$ cat config.mk
export PLATFORM = asap7
export DESIGN_NAME = shaper_peak_ctrl
export DESIGN_NICKNAME = d
export VERILOG_FILES = /design/src/rtl/shaper_peak_ctrl.sv
export SDC_FILE = /design/constraint.sdc
export NUM_CORES = 1
export LEC_CHECK = 0
export ABC_AREA = 1
export BUFFER_PORTS_ARGS = -buffer_cell BUFx4_ASAP7_75t_R
export CELL_PAD_IN_SITES_DETAIL_PLACEMENT = 0
export CELL_PAD_IN_SITES_GLOBAL_PLACEMENT = 1
export CORE_ASPECT_RATIO = 0.9
export CORE_MARGIN = 2
export CORE_UTILIZATION = 37
export CORNER = BC
export DETAILED_ROUTE_END_ITERATION = 12
export GPL_ROUTABILITY_DRIVEN = 0
export HOLD_SLACK_MARGIN = 10.0
export PLACE_DENSITY_LB_ADDON = 0.1
export SLEW_MARGIN = 20
export SYNTH_ARGS = -nofsm -noshare
export SYNTH_HDL_FRONTEND = slang
export SYNTH_SLANG_ARGS = --single-unit
$ cat constraint.sdc
# times in ps, capacitances in fF
create_clock -name clk -period 350 [get_ports clk]
set_input_delay 35 -clock clk [delete_from_list [all_inputs] [get_ports clk]]
set_output_delay 35 -clock clk [all_outputs]
set_load 2 [all_outputs]
$ cat src/rtl/shaper_peak_ctrl.sv
// Peak-capture event controller placed after the trapezoidal shaper; emits (peak, timestamp) events through a FWFT FIFO.
// Optional build macro SHAPER_PILEUP_FLAG_EN adds a FIFO-carried pile-up flag (o_evt_pileup).
module shaper_peak_ctrl #(
    parameter int SIZE_FILTER_DATA = 16,
    parameter int TS_WIDTH         = 32,
    parameter int FIFO_DEPTH       = 4,
    parameter int HOLDOFF_WIDTH    = 12
) (
    input  logic                        clk,
    input  logic                        reset,
    input  logic                        i_enable,
    input  logic [SIZE_FILTER_DATA-1:0] i_threshold,
    input  logic [HOLDOFF_WIDTH-1:0]    i_holdoff_len,
    input  logic [SIZE_FILTER_DATA-1:0] i_filt_data,
    output logic                        o_evt_valid,
    input  logic                        i_evt_ready,
    output logic [SIZE_FILTER_DATA-1:0] o_evt_peak,
    output logic [TS_WIDTH-1:0]         o_evt_time,
    output logic [7:0]                  o_drop_cnt,
    output logic                        o_busy
`ifdef SHAPER_PILEUP_FLAG_EN
    ,
    output logic                        o_evt_pileup
`endif
);

    localparam int PTR_W = $clog2(FIFO_DEPTH);

    typedef enum logic [1:0] {IDLE, ARMED, RISE, HOLDOFF} state_t;

    state_t                      r_state;
    state_t                      w_nextState;
    logic [TS_WIDTH-1:0]         r_ts;
    logic [TS_WIDTH-1:0]         r_maxTime;
    logic [SIZE_FILTER_DATA-1:0] r_maxVal;
    logic [HOLDOFF_WIDTH-1:0]    r_holdCnt;
    logic [7:0]                  r_dropCnt;
    logic [PTR_W:0]              r_wrPtr;
    logic [PTR_W:0]              r_rdPtr;
    logic [SIZE_FILTER_DATA-1:0] r_memPeak [FIFO_DEPTH];
    logic [TS_WIDTH-1:0]         r_memTime [FIFO_DEPTH];
    logic                        w_above;
    logic                        w_push;
    logic                        w_pop;
    logic                        w_wrEn;
    logic                        w_drop;
    logic                        w_full;
    logic                        w_empty;

    assign w_above = i_filt_data > i_threshold;

    always_ff @(posedge clk or negedge reset) begin
        if (!reset) begin
            r_state <= IDLE;
            r_ts    <= '0;
        end else begin
            r_state <= w_nextState;
            r_ts    <= r_ts + TS_WIDTH'(1);
        end
    end

    always_comb begin
        w_nextState = r_state;
        w_push      = 1'b0;
        if (!i_enable) begin
            w_nextState = IDLE;
        end else begin
            case (r_state)
                IDLE:    w_nextState = ARMED;
                ARMED:   if (w_above) w_nextState = RISE;
                RISE: begin
                    if (i_filt_data < r_maxVal) begin
                        w_push      = 1'b1;
                        w_nextState = HOLDOFF;
                    end
                end
                HOLDOFF: if (r_holdCnt == '0 && !w_above) w_nextState = ARMED;
                default: w_nextState = IDLE;
            endcase
        end
    end

    // Equal samples in RISE keep the earliest timestamp of a flat top.
    always_ff @(posedge clk or negedge reset) begin
        if (!reset) begin
            r_maxVal  <= '0;
            r_maxTime <= '0;
            r_holdCnt <= '0;
        end else begin
            if (i_enable && r_state == ARMED && w_above) begin
                r_maxVal  <= i_filt_data;
                r_maxTime <= r_ts;
            end else if (i_enable && r_state == RISE && i_filt_data > r_maxVal) begin
                r_maxVal  <= i_filt_data;
                r_maxTime <= r_ts;
            end
            if (!i_enable) begin
                r_holdCnt <= '0;
            end else if (w_push) begin
                r_holdCnt <= i_holdoff_len;
            end else if (r_state == HOLDOFF && r_holdCnt != '0) begin
                r_holdCnt <= r_holdCnt - HOLDOFF_WIDTH'(1);
            end
        end
    end

    assign w_empty = (r_wrPtr == r_rdPtr);
    assign w_full  = (r_wrPtr[PTR_W] != r_rdPtr[PTR_W]) &&
                     (r_wrPtr[PTR_W-1:0] == r_rdPtr[PTR_W-1:0]);
    assign w_pop   = !w_empty && i_evt_ready;
    assign w_wrEn  = w_push && (!w_full || w_pop);
    assign w_drop  = w_push && w_full && !w_pop;

    always_ff @(posedge clk or negedge reset) begin
        if (!reset) begin
            r_wrPtr   <= '0;
            r_rdPtr   <= '0;
            r_dropCnt <= '0;
        end else begin
            if (w_wrEn) r_wrPtr <= r_wrPtr + (PTR_W+1)'(1);
            if (w_pop)  r_rdPtr <= r_rdPtr + (PTR_W+1)'(1);
            if (w_drop && r_dropCnt != 8'hFF) r_dropCnt <= r_dropCnt + 8'd1;
        end
    end

    always_ff @(posedge clk) begin
        if (w_wrEn) begin
            r_memPeak[r_wrPtr[PTR_W-1:0]] <= r_maxVal;
            r_memTime[r_wrPtr[PTR_W-1:0]] <= r_maxTime;
        end
    end

    assign o_evt_valid = !w_empty;
    assign o_evt_peak  = w_empty ? '0 : r_memPeak[r_rdPtr[PTR_W-1:0]];
    assign o_evt_time  = w_empty ? '0 : r_memTime[r_rdPtr[PTR_W-1:0]];
    assign o_drop_cnt  = r_dropCnt;
    assign o_busy      = (r_state == RISE) || (r_state == HOLDOFF);

`ifdef SHAPER_PILEUP_FLAG_EN
    logic r_seenBelow;
    logic r_pending;
    logic r_memPile [FIFO_DEPTH];

    // A dip then re-rise while still in HOLDOFF marks the next event as piled up.
    always_ff @(posedge clk or negedge reset) begin
        if (!reset) begin
            r_seenBelow <= 1'b0;
            r_pending   <= 1'b0;
        end else if (!i_enable) begin
            r_seenBelow <= 1'b0;
            r_pending   <= 1'b0;
        end else if (w_push) begin
            r_seenBelow <= 1'b0;
            r_pending   <= 1'b0;
        end else if (r_state == HOLDOFF) begin
            if (!w_above)         r_seenBelow <= 1'b1;
            else if (r_seenBelow) r_pending   <= 1'b1;
        end
    end

    always_ff @(posedge clk) begin
        if (w_wrEn) r_memPile[r_wrPtr[PTR_W-1:0]] <= r_pending;
    end

    assign o_evt_pileup = w_empty ? 1'b0 : r_memPile[r_rdPtr[PTR_W-1:0]];
`endif

endmodule

==> results.toml, run 1 <==
[layout]
mostFrequentLayoutCells = "NAND2x1 (439), INVx1 (339), NAND3x1 (256), DFFHQNx1 (192), OA21x2 (145)"
area_growth_pct = 10.63
drive_above_1_share_pct = 25.28
final_common_cell = "NAND2x1"
diodes = 0
layout.nets = 2362
fin_area_sq_um = 304.9
num-fill-cells = 3729

[sta]
grt_setup_unrepaired = "no"
hold_viol = 0
worst_slew_pin_slew_ps = 149.7
slew_violations = 0
clock.fmax_mhz = 2923
period_share_pct = 97.76
fin_crit_ps = 342.2
setup_tns_ps = 0
setup_viol = 0
worst_clock_skew_ps = 7.275
relSlewSlack_pct = 53.21

[cts]
cts-htree-levels = 1
clk_pin_slew_ps = 13
cts_buffer_depth = 3
cts_setup_buffers = 0
clock_latency_ps = 68
cts_root_buf = "BUFx8"
cts_buffers = 19
cts_tree = "done"
clock-sinks = 300

[yosys]
ys_warn_count = 1
synth_fa_ha_area_share_pct = 0.04762
async_reset_ff_share_pct = 36.00
ys_types = 35
synth_xor_area_share_pct = 4.354
synth.yosys.seq_area_share_pct = 35.17
yosysTopAreaCell = "DFFHQNx1"
ys_dominant_reg_cell = "DFFHQNx1"
synth_comb_area_leader = "simple AND/OR/NAND/NOR gates"
ys_ff_latch = 300
syn_avg_cell_area_sq_um = 0.1329
synth-compound-area-share_pct = 12.80
synthesis.area_sq_um = 275.6
synthSimpleGateAreaFrac_pct = 36.95
synth_top_area_share_pct = 20.32
syn_inst = 2074
synth.area.top_cells = "DFFHQNx1 (20%), NAND3x1 (15%), DFFASRHQNx1 (15%), NAND2x1 (14%), INVx1 (5.4%)"

[drt]
num_vias = 17160
viasPerCell = 6.692
avgRoutedWirePerCell_um = 2.378
antenna_left = 0
wl_um = 6097
drt_first_pass_iters = 4
drt_iter0_markers = 199
detail_route.drc_violations = 0

[power_and_ir_drop]
ir_worst_vdd_uv = 7493
pwr-share-clk_pct = 19.4
power_frac_seq_pct = 29.0
internal_power_mw = 3.209
swShare_pct = 42.46
combPwrFrac_pct = 51.6
powerDensity_nw_per_um2 = 18290
switchingPower_mw = 2.368
leakage_nw = 188.4

[worst_setup_path]
slowest_delay_ps = 49
worstSetupStartpointType = "flip-flop"
path_class = "flip-flop to output pin"
cp.buffers_inverters = 4
slowest_stage = "BUFx4"
endpoint_kind = "output pin"
crit_path_max_fanout = 50
crit_chain = "BUFx6f > INVx1 > BUFx4 > OA21x2 > OA21x2 > BUFx4"
r2r-end = "r_memTime[0][2]"
rrSetupSlack_ps = 31
arrival_ps = 307
reg2reg_depth = 11
worst_ep_required_time_ps = 315
critical_path.top_delay_family = "buffers and inverters"
worstReg2RegStart = "r_maxVal[15]"

[flow_run]
cap_viol_max_count = 0

[global_route]
grt_pass1_wl_um = 9213
grt_use_total_pct = 7.395
grt_max_degree = 52
grt_pass1_vias = 15650
grt_overflow = 0

[floorplanning]
core_sq_um = 735.5
fp.dieW_um = 32.77
fp-row-count = 95
die_area_sq_um = 979.4
ioPinCount = 106
initial_core_util_pct = 37.47
fp.dieH_um = 29.89

[min_path]
worstHoldStart = "i_holdoff_len[3]"
whs_path_depth = 5
worstHoldPathType = "input pin to flip-flop"
min_to = "r_holdCnt[3]"

[place]
portBuffers = 105
dpl-instance-area_sq_um = 290.5
dp_hpwl_um = 3927

[run_status]
status = "finished, final reports clean"
==> power by group through the flow <==
stage	Combinational [mW]	Clock, mW	Sequential [mW]
floorplan	2.36	0	1.64
global placement	2.86	0	1.65
detailed placement	2.87	0	1.65
CTS	2.92	1.10	1.62
global route	3.03	1.14	1.62
finish	2.88	1.08	1.62
==> cell usage after synthesis, drive strengths merged, types with 30 or more instances <==
library cell	n
OAI21	84
OA21	145
NAND2	500
DFFHQN	192
AOI21	30
NAND3	257
AO22	48
DFFASRHQN	108
NOR2	89
XOR2	62
INV	342
BUF	139
==> registers in the layout, indices dropped and copies added, names as in the netlist <==
register    count
r_memPeak      64
r_wrPtr         3
r_holdCnt      12
r_ts           32
r_memTime     128
o_drop_cnt      8
r_rdPtr         3
r_maxTime      32
r_maxVal       16
r_state         2
==> worst min-delay path, cell delays in order <==
cell     delay [ps]
BUFx2            10
BUFx4            17
AND4x1           14
NOR2x1            9
OAI21x1           7
==> through the flow <==
step | utilization, % | hold slack, ps | worst slack [ps] | std cells | power [mW]
after CTS | 41.44 | 10.82 | 1.325 | 2564 | 5.635
after global placement | 39.50 | 39.36 | 36.45 | 2442 | 4.514
after global routing | 41.45 | 10.59 | 0.2127 | 2564 | 5.789
after detailed placement | 39.50 | 39.74 | 32.63 | 2442 | 4.523
final | 41.45 | 14.60 | 7.837 | 2564 | 5.577
after floorplan | - | 18.10 | 76.33 | 2181 | 3.993
==> cell families after synthesis <==
| group | Yosys count |
|---|---|
| AO/OA/AOI/OAI | 315 |
| buffers and inverters | 481 |
| adder cells (fa/ha/maj) | 1 |
| AND/OR/NAND/NOR | 902 |
| XOR/XNOR | 74 |
| flip-flops | 300 |
| other | 1 |
==> final cells by class <==
cell class	instances	area, sq um	area share, %
flip-flops and latches	300	96.93	31.79
inverters	342	15.00	4.921
well taps	238	6.940	2.276
tie cells	108	4.724	1.549
repair buffers	251	24.01	7.876
clock buffers	27	7.130	2.338
multi-input cells	1292	149.6	49.06
clock inverters	6	0.5686	0.1865
==> worst max path at each step <==
stage	depth (start not counted)	startpoint	slack, ps	to
after CTS	6	r_rdPtr[1]	1	o_evt_time[2]
after detailed placement	12	i_filt_data[15]	33	r_memTime[0][2]
final	6	r_rdPtr[0]	8	o_evt_peak[4]
after global placement	14	i_filt_data[15]	36	r_maxTime[17]
after global routing	6	r_rdPtr[0]	0.2	o_evt_time[1]
after floorplan	12	r_maxVal[15]	76	r_memPeak[3][11]
==> layer usage <==
metal / wire (um) / vias up / track usage (%)
M1: - / 6786 / -
M2: 2757 / 9779 / 18.51
M3: 2928 / 506 / 15.15
M4: 307 / 87 / 1.276
M5: 104 / 0 / 0.8057
M6: 0 / 0 / 0
M7: 0 / - / 0
==> what timing repair did <==
action / CTS / global route
hold buffers: 89 / 0
hold endpoints to repair: 89 / 0
setup endpoints to repair: 40 / 37
gates resized for setup: 5 / 5
Note: power is estimated with default switching activity, not from simulation.
==> inputs of run 2 (changes only) <==
--- a/config.mk
+++ b/config.mk
@@ -7,6 +7,7 @@
 export LEC_CHECK = 0
 export ABC_AREA = 1
 export BUFFER_PORTS_ARGS = -buffer_cell BUFx4_ASAP7_75t_R
+export CAP_MARGIN = 25
 export CELL_PAD_IN_SITES_DETAIL_PLACEMENT = 0
 export CELL_PAD_IN_SITES_GLOBAL_PLACEMENT = 1
 export CORE_ASPECT_RATIO = 0.9
@@ -15,9 +16,11 @@
 export CORNER = BC
 export DETAILED_ROUTE_END_ITERATION = 12
 export GPL_ROUTABILITY_DRIVEN = 0
+export GPL_TIMING_DRIVEN = 0
 export HOLD_SLACK_MARGIN = 10.0
 export PLACE_DENSITY_LB_ADDON = 0.1
 export SLEW_MARGIN = 20
 export SYNTH_ARGS = -nofsm -noshare
 export SYNTH_HDL_FRONTEND = slang
 export SYNTH_SLANG_ARGS = --single-unit
+export TNS_END_PERCENT = 20
==> results.toml, run 2 (synthesis gave the netlist of run 1 again) <==
[run_status]
status = "finished, final reports clean"

[cts]
cts_root_buf = "BUFx8"
cts_buffer_depth = 3
clock_latency_ps = 69
clk_pin_slew_ps = 15
cts_buffers = 19
cts-htree-levels = 1
clock-sinks = 300
cts_tree = "done"

[min_path]
whs_path_depth = 5
worstHoldPathType = "input pin to flip-flop"
worstHoldStart = "i_filt_data[2]"

[layout]
drive_above_1_share_pct = 26.85
mostFrequentLayoutCells = "NAND2x1 (440), INVx1 (341), NAND3x1 (256), DFFHQNx1 (192), BUFx2 (170)"
area_growth_pct = 12.62
layout.nets = 2423
final_common_cell = "NAND2x1"
largest_reg_flops = 128
diodes = 0
regArea_sq_um = 96.93
multi_input_comb_area_sq_um = 149.2
fin_area_sq_um = 310.4
num-fill-cells = 3714

[place]
dp_hpwl_um = 4376
dpl-instance-area_sq_um = 296.5
portBuffers = 91

[drt]
wl_um = 5968
num_vias = 17070
drt_first_pass_iters = 6
antenna_left = 0
avgRoutedWirePerCell_um = 2.274
viasPerCell = 6.504
detail_route.drc_violations = 0
drt_iter0_markers = 229

[global_route]
busiest_layer = "M2"
grt_pass1_wl_um = 8997
gr-usage-m3_pct = 14.43
grt_overflow = 0
globalRoutem2Util_pct = 18.24
grt_pass1_vias = 15790
grtUsagem4_pct = 1.283
grt_use_total_pct = 7.221
grt_max_degree = 109

[worst_setup_path]
path_class = "flip-flop to output pin"
arrival_ps = 298
endpoint_kind = "output pin"
crit_path_max_fanout = 10
worstReg2RegStart = "r_maxVal[4]"
worstSetupStartpointType = "flip-flop"
startpoint = "r_wrPtr[1]"
reg2reg_depth = 13
worst_ep_required_time_ps = 315

[sta]
slew_violations = 0
clock.fmax_mhz = 3002
hold_viol = 0
relSlewSlack_pct = 68.15
fin_crit_ps = 333.1
grt_setup_unrepaired = "no"
worst_slew_pin_slew_ps = 101.9
worst_clock_skew_ps = 7.708
setup_tns_ps = 0
setup_viol = 0
period_share_pct = 95.17

[power_and_ir_drop]
combPwrFrac_pct = 52.5
power_mw = 5.602
swShare_pct = 42.12
switchingPower_mw = 2.360
leakage_nw = 194.2
power_frac_seq_pct = 28.8
pwr-share-clk_pct = 18.7
ir_worst_vdd_uv = 5988
internal_power_mw = 3.242
powerDensity_nw_per_um2 = 18050

[floorplanning]
ioPinCount = 106
initial_core_util_pct = 37.47
fp-row-count = 95
fp.dieW_um = 32.77
fp.dieH_um = 29.89
core_sq_um = 735.5
die_area_sq_um = 979.4

[flow_run]
cap_viol_max_count = 0
[run 2: cell count changes in the layout (fill, tap and decap cells not counted), sizes merged]
cell  previous run  this run
BUF            278       337
INV            348       350
[run 2: what timing repair did]
item / 4_1_cts / 5_1_grt
endpoints found under the hold margin: 45 / 13
hold buffers: 78 / 2
endpoints found under the setup margin: 0 / 9
gates resized for setup: 0 / 1
setup buffers: 0 / 0
[run 2: per-layer routing]
| metal | vias to the layer above | wire length, um |
|---|---|---|
| M6 | 0 | 0 |
| M5 | 0 | 135 |
| M2 | 9614 | 2762 |
| M1 | 6909 | - |
| M4 | 94 | 268 |
| M3 | 455 | 2801 |
| M7 | - | 0 |
[run 2: final timing paths]
| kind | end | slack [ps] |
|---|---|---|
| hold / removal | r_maxVal[2] | 15 |
| setup reg to reg | r_memPeak[3][6] | 26 |
| hold reg to reg | r_ts[0] | 39 |
| setup / recovery | o_evt_time[23] | 17 |
| max in group asynchronous | r_maxTime[1] | 241 |
| min in group asynchronous | r_maxTime[16] | 15 |
[run 2: through the flow]
stage / std cells / worst slack, ps / hold slack [ps] / utilization (%)
after floorplan: 2181 / 76.33 / 18.10 / -
after global placement: 2510 / 29.23 / 39.24 / 40.31
after detailed placement: 2510 / 27.41 / 39.72 / 40.31
after CTS: 2621 / 5.551 / 11.11 / 42.09
after global routing: 2625 / 2.191 / 11.99 / 42.20
final: 2625 / 16.90 / 15.21 / 42.20
[run 2: critical path, stage by stage, from the launching register on]
cell and delay (ps):
DFFASRHQNx1 39, BUFx2 22, XNOR2x2 27, INVx1 9, NOR2x1 8, AND2x2 15
INVx1 15, BUFx3 25, BUFx2 26, OA21x2 19, BUFx4 18
[run 2: area by class of cell]
type / count / area share, %
well taps: 238 / 2.236
clock buffers: 25 / 2.175
plain buffers: 139 / 4.637
tie cells: 108 / 1.522
inverters: 342 / 4.834
multi-input cells: 1292 / 48.08
repair buffers: 173 / 5.078
clock inverters: 8 / 0.2020
flip-flops and latches: 300 / 31.23
[run 2: power groups by stage]
stage               Combinational [mW]  Clock, mW  Sequential, mW
finish                            2.94       1.05            1.61
global route                      3.09       1.10            1.62
CTS                               2.97       1.07            1.61
detailed placement                2.93          0            1.65
global placement                  2.93          0            1.65
floorplan                         2.36          0            1.64
==> inputs of run 3 (changes only) <==
--- a/config.mk
+++ b/config.mk
@@ -12,7 +12,7 @@
 export CELL_PAD_IN_SITES_GLOBAL_PLACEMENT = 1
 export CORE_ASPECT_RATIO = 0.9
 export CORE_MARGIN = 2
-export CORE_UTILIZATION = 37
+export CORE_UTILIZATION = 50
 export CORNER = BC
 export DETAILED_ROUTE_END_ITERATION = 12
 export GPL_ROUTABILITY_DRIVEN = 0
==> results.toml, run 3 (synthesis gave the netlist of run 1 again) <==
[cts]
cts_root_buf = "BUFx8"
clk_pin_slew_ps = 13
clock-sinks = 300
cts_buffer_depth = 3
cts_tree = "done"
clock_latency_ps = 67
cts-htree-levels = 1
cts_setup_buffers = 0
cts_buffers = 18

[min_path]
worstHoldPathType = "input pin to async pin"

[drt]
drt_first_pass_iters = 4
drt_iter0_markers = 271
detail_route.drc_violations = 0
num_vias = 17190
viasPerCell = 6.751
antenna_left = 0
wl_um = 5511
avgRoutedWirePerCell_um = 2.165

[power_and_ir_drop]
power_mw = 5.518
leakage_nw = 193.5
pwr-share-clk_pct = 17.9
power_frac_seq_pct = 29.2
swShare_pct = 42.00
ir_worst_vdd_uv = 6574
switchingPower_mw = 2.317
combPwrFrac_pct = 52.9
powerDensity_nw_per_um2 = 17950
internal_power_mw = 3.200

[worst_setup_path]
path_class = "flip-flop to output pin"
worstSetupStartpointType = "flip-flop"
endpoint_kind = "output pin"
crit_chain = "BUFx2 > XNOR2x2 > INVx1 > NOR2x1 > AND2x2 > INVx1 > BUFx3 > BUFx2 > OA21x2 > BUFx4"
rrSetupSlack_ps = 31
worst_ep_required_time_ps = 315
arrival_ps = 295
slowest_delay_ps = 39
crit_path_max_fanout = 10
slowest_stage = "DFFASRHQNx1"

[sta]
setup_slack_ps = 19.78
period_share_pct = 94.35
setup_tns_ps = 0
hold_viol = 0
slew_violations = 0
grt_setup_unrepaired = "no"
worst_clock_skew_ps = 6.441
hold_ws_ps = 13.89
fin_crit_ps = 330.2
setup_viol = 0
worst_slew_pin_slew_ps = 110.7
clock.fmax_mhz = 3028
relSlewSlack_pct = 65.41

[global_route]
grt_max_degree = 109
globalRoutem2Util_pct = 21.84
grt_pass1_wl_um = 8496
gr-usage-m3_pct = 16.89
grtUsagem4_pct = 1.905
grt_use_total_pct = 8.638
grt_overflow = 0
busiest_layer = "M2"
grt_pass1_vias = 15760

[layout]
final_common_cell = "NAND2x1"
regArea_sq_um = 96.93
diodes = 0
final_util_pct = 56.97
num-fill-cells = 2896
multi_input_comb_area_sq_um = 149.2
area_growth_pct = 11.57
fin_area_sq_um = 307.4
mostFrequentLayoutCells = "NAND2x1 (440), INVx1 (339), NAND3x1 (256), DFFHQNx1 (192), BUFx2 (173)"
largest_reg_flops = 128
drive_above_1_share_pct = 26.85
layout.nets = 2420
finalNonFillerCells = 2546

[floorplanning]
ioPinCount = 106
initial_core_util_pct = 51.06
fp.dieH_um = 26.27
fp.dieW_um = 28.75
fp-row-count = 81
die_area_sq_um = 755.2
core_sq_um = 539.7

[place]
dp_cells = 2434
dp_slack_ps = 38.05
dp_hpwl_um = 4071
portBuffers = 91
dpl-instance-area_sq_um = 294.3

[run_status]
status = "finished, final reports clean"

[flow_run]
cap_viol_max_count = 0
run 3: cell types whose count changed in the layout (fill, tap and decap cells not counted), sizes merged:
cell,change
INV,-4
BUF,+1
run 3: layout make-up:
cell class	instances	share of cell area (%)
repair buffers	171	5.079
inverters	342	4.880
clock inverters	4	0.1091
tie cells	108	1.536
plain buffers	139	4.681
clock buffers	28	2.115
multi-input cells	1292	48.54
flip-flops and latches	300	31.53
well taps	162	1.536
run 3: power groups by stage:
stage	clock network (mW)	registers, mW	logic [mW]
after global placement	0	1.65	2.89
final	0.986	1.61	2.92
after global routing	1.04	1.62	3.05
after CTS	1.00	1.61	2.94
after floorplan	0	1.64	2.36
after detailed placement	0	1.65	2.90
run 3: routing by layer:
layer  vias up  routed length [um]
M7           -                   0
M6           0                   0
M5           2                 136
M4         102                 381
M3         599                2575
M2        9582                2418
M1        6902                   -
run 3: timing repair:
item	4_1_cts	5_1_grt
endpoints found under the hold margin	48	15
resized for setup	0	1
endpoints found under the setup margin	0	4
hold buffers	75	3
run 3: worst paths after layout:
check / to / start / depth (start not counted)
setup / recovery: o_evt_time[23] / r_wrPtr[1] / 10
hold / removal: r_ts[11] / reset / 5
setup reg to reg: r_memPeak[3][5] / r_maxVal[4] / 13
hold reg to reg: r_ts[0] / r_ts[0] / 0
max in group asynchronous: r_maxVal[7] / reset / 6
min in group clk: r_state[0] / i_enable / 5
run 3: critical path, delay by kind of cell (launching register included):
kind | cells | cell delay (ps)
AOI/OAI and AO/OA | 1 | 18
xor gates and xnor gates | 1 | 28
and+or+nand+nor | 2 | 24
buffers and inverters | 6 | 114
DFF | 1 | 39
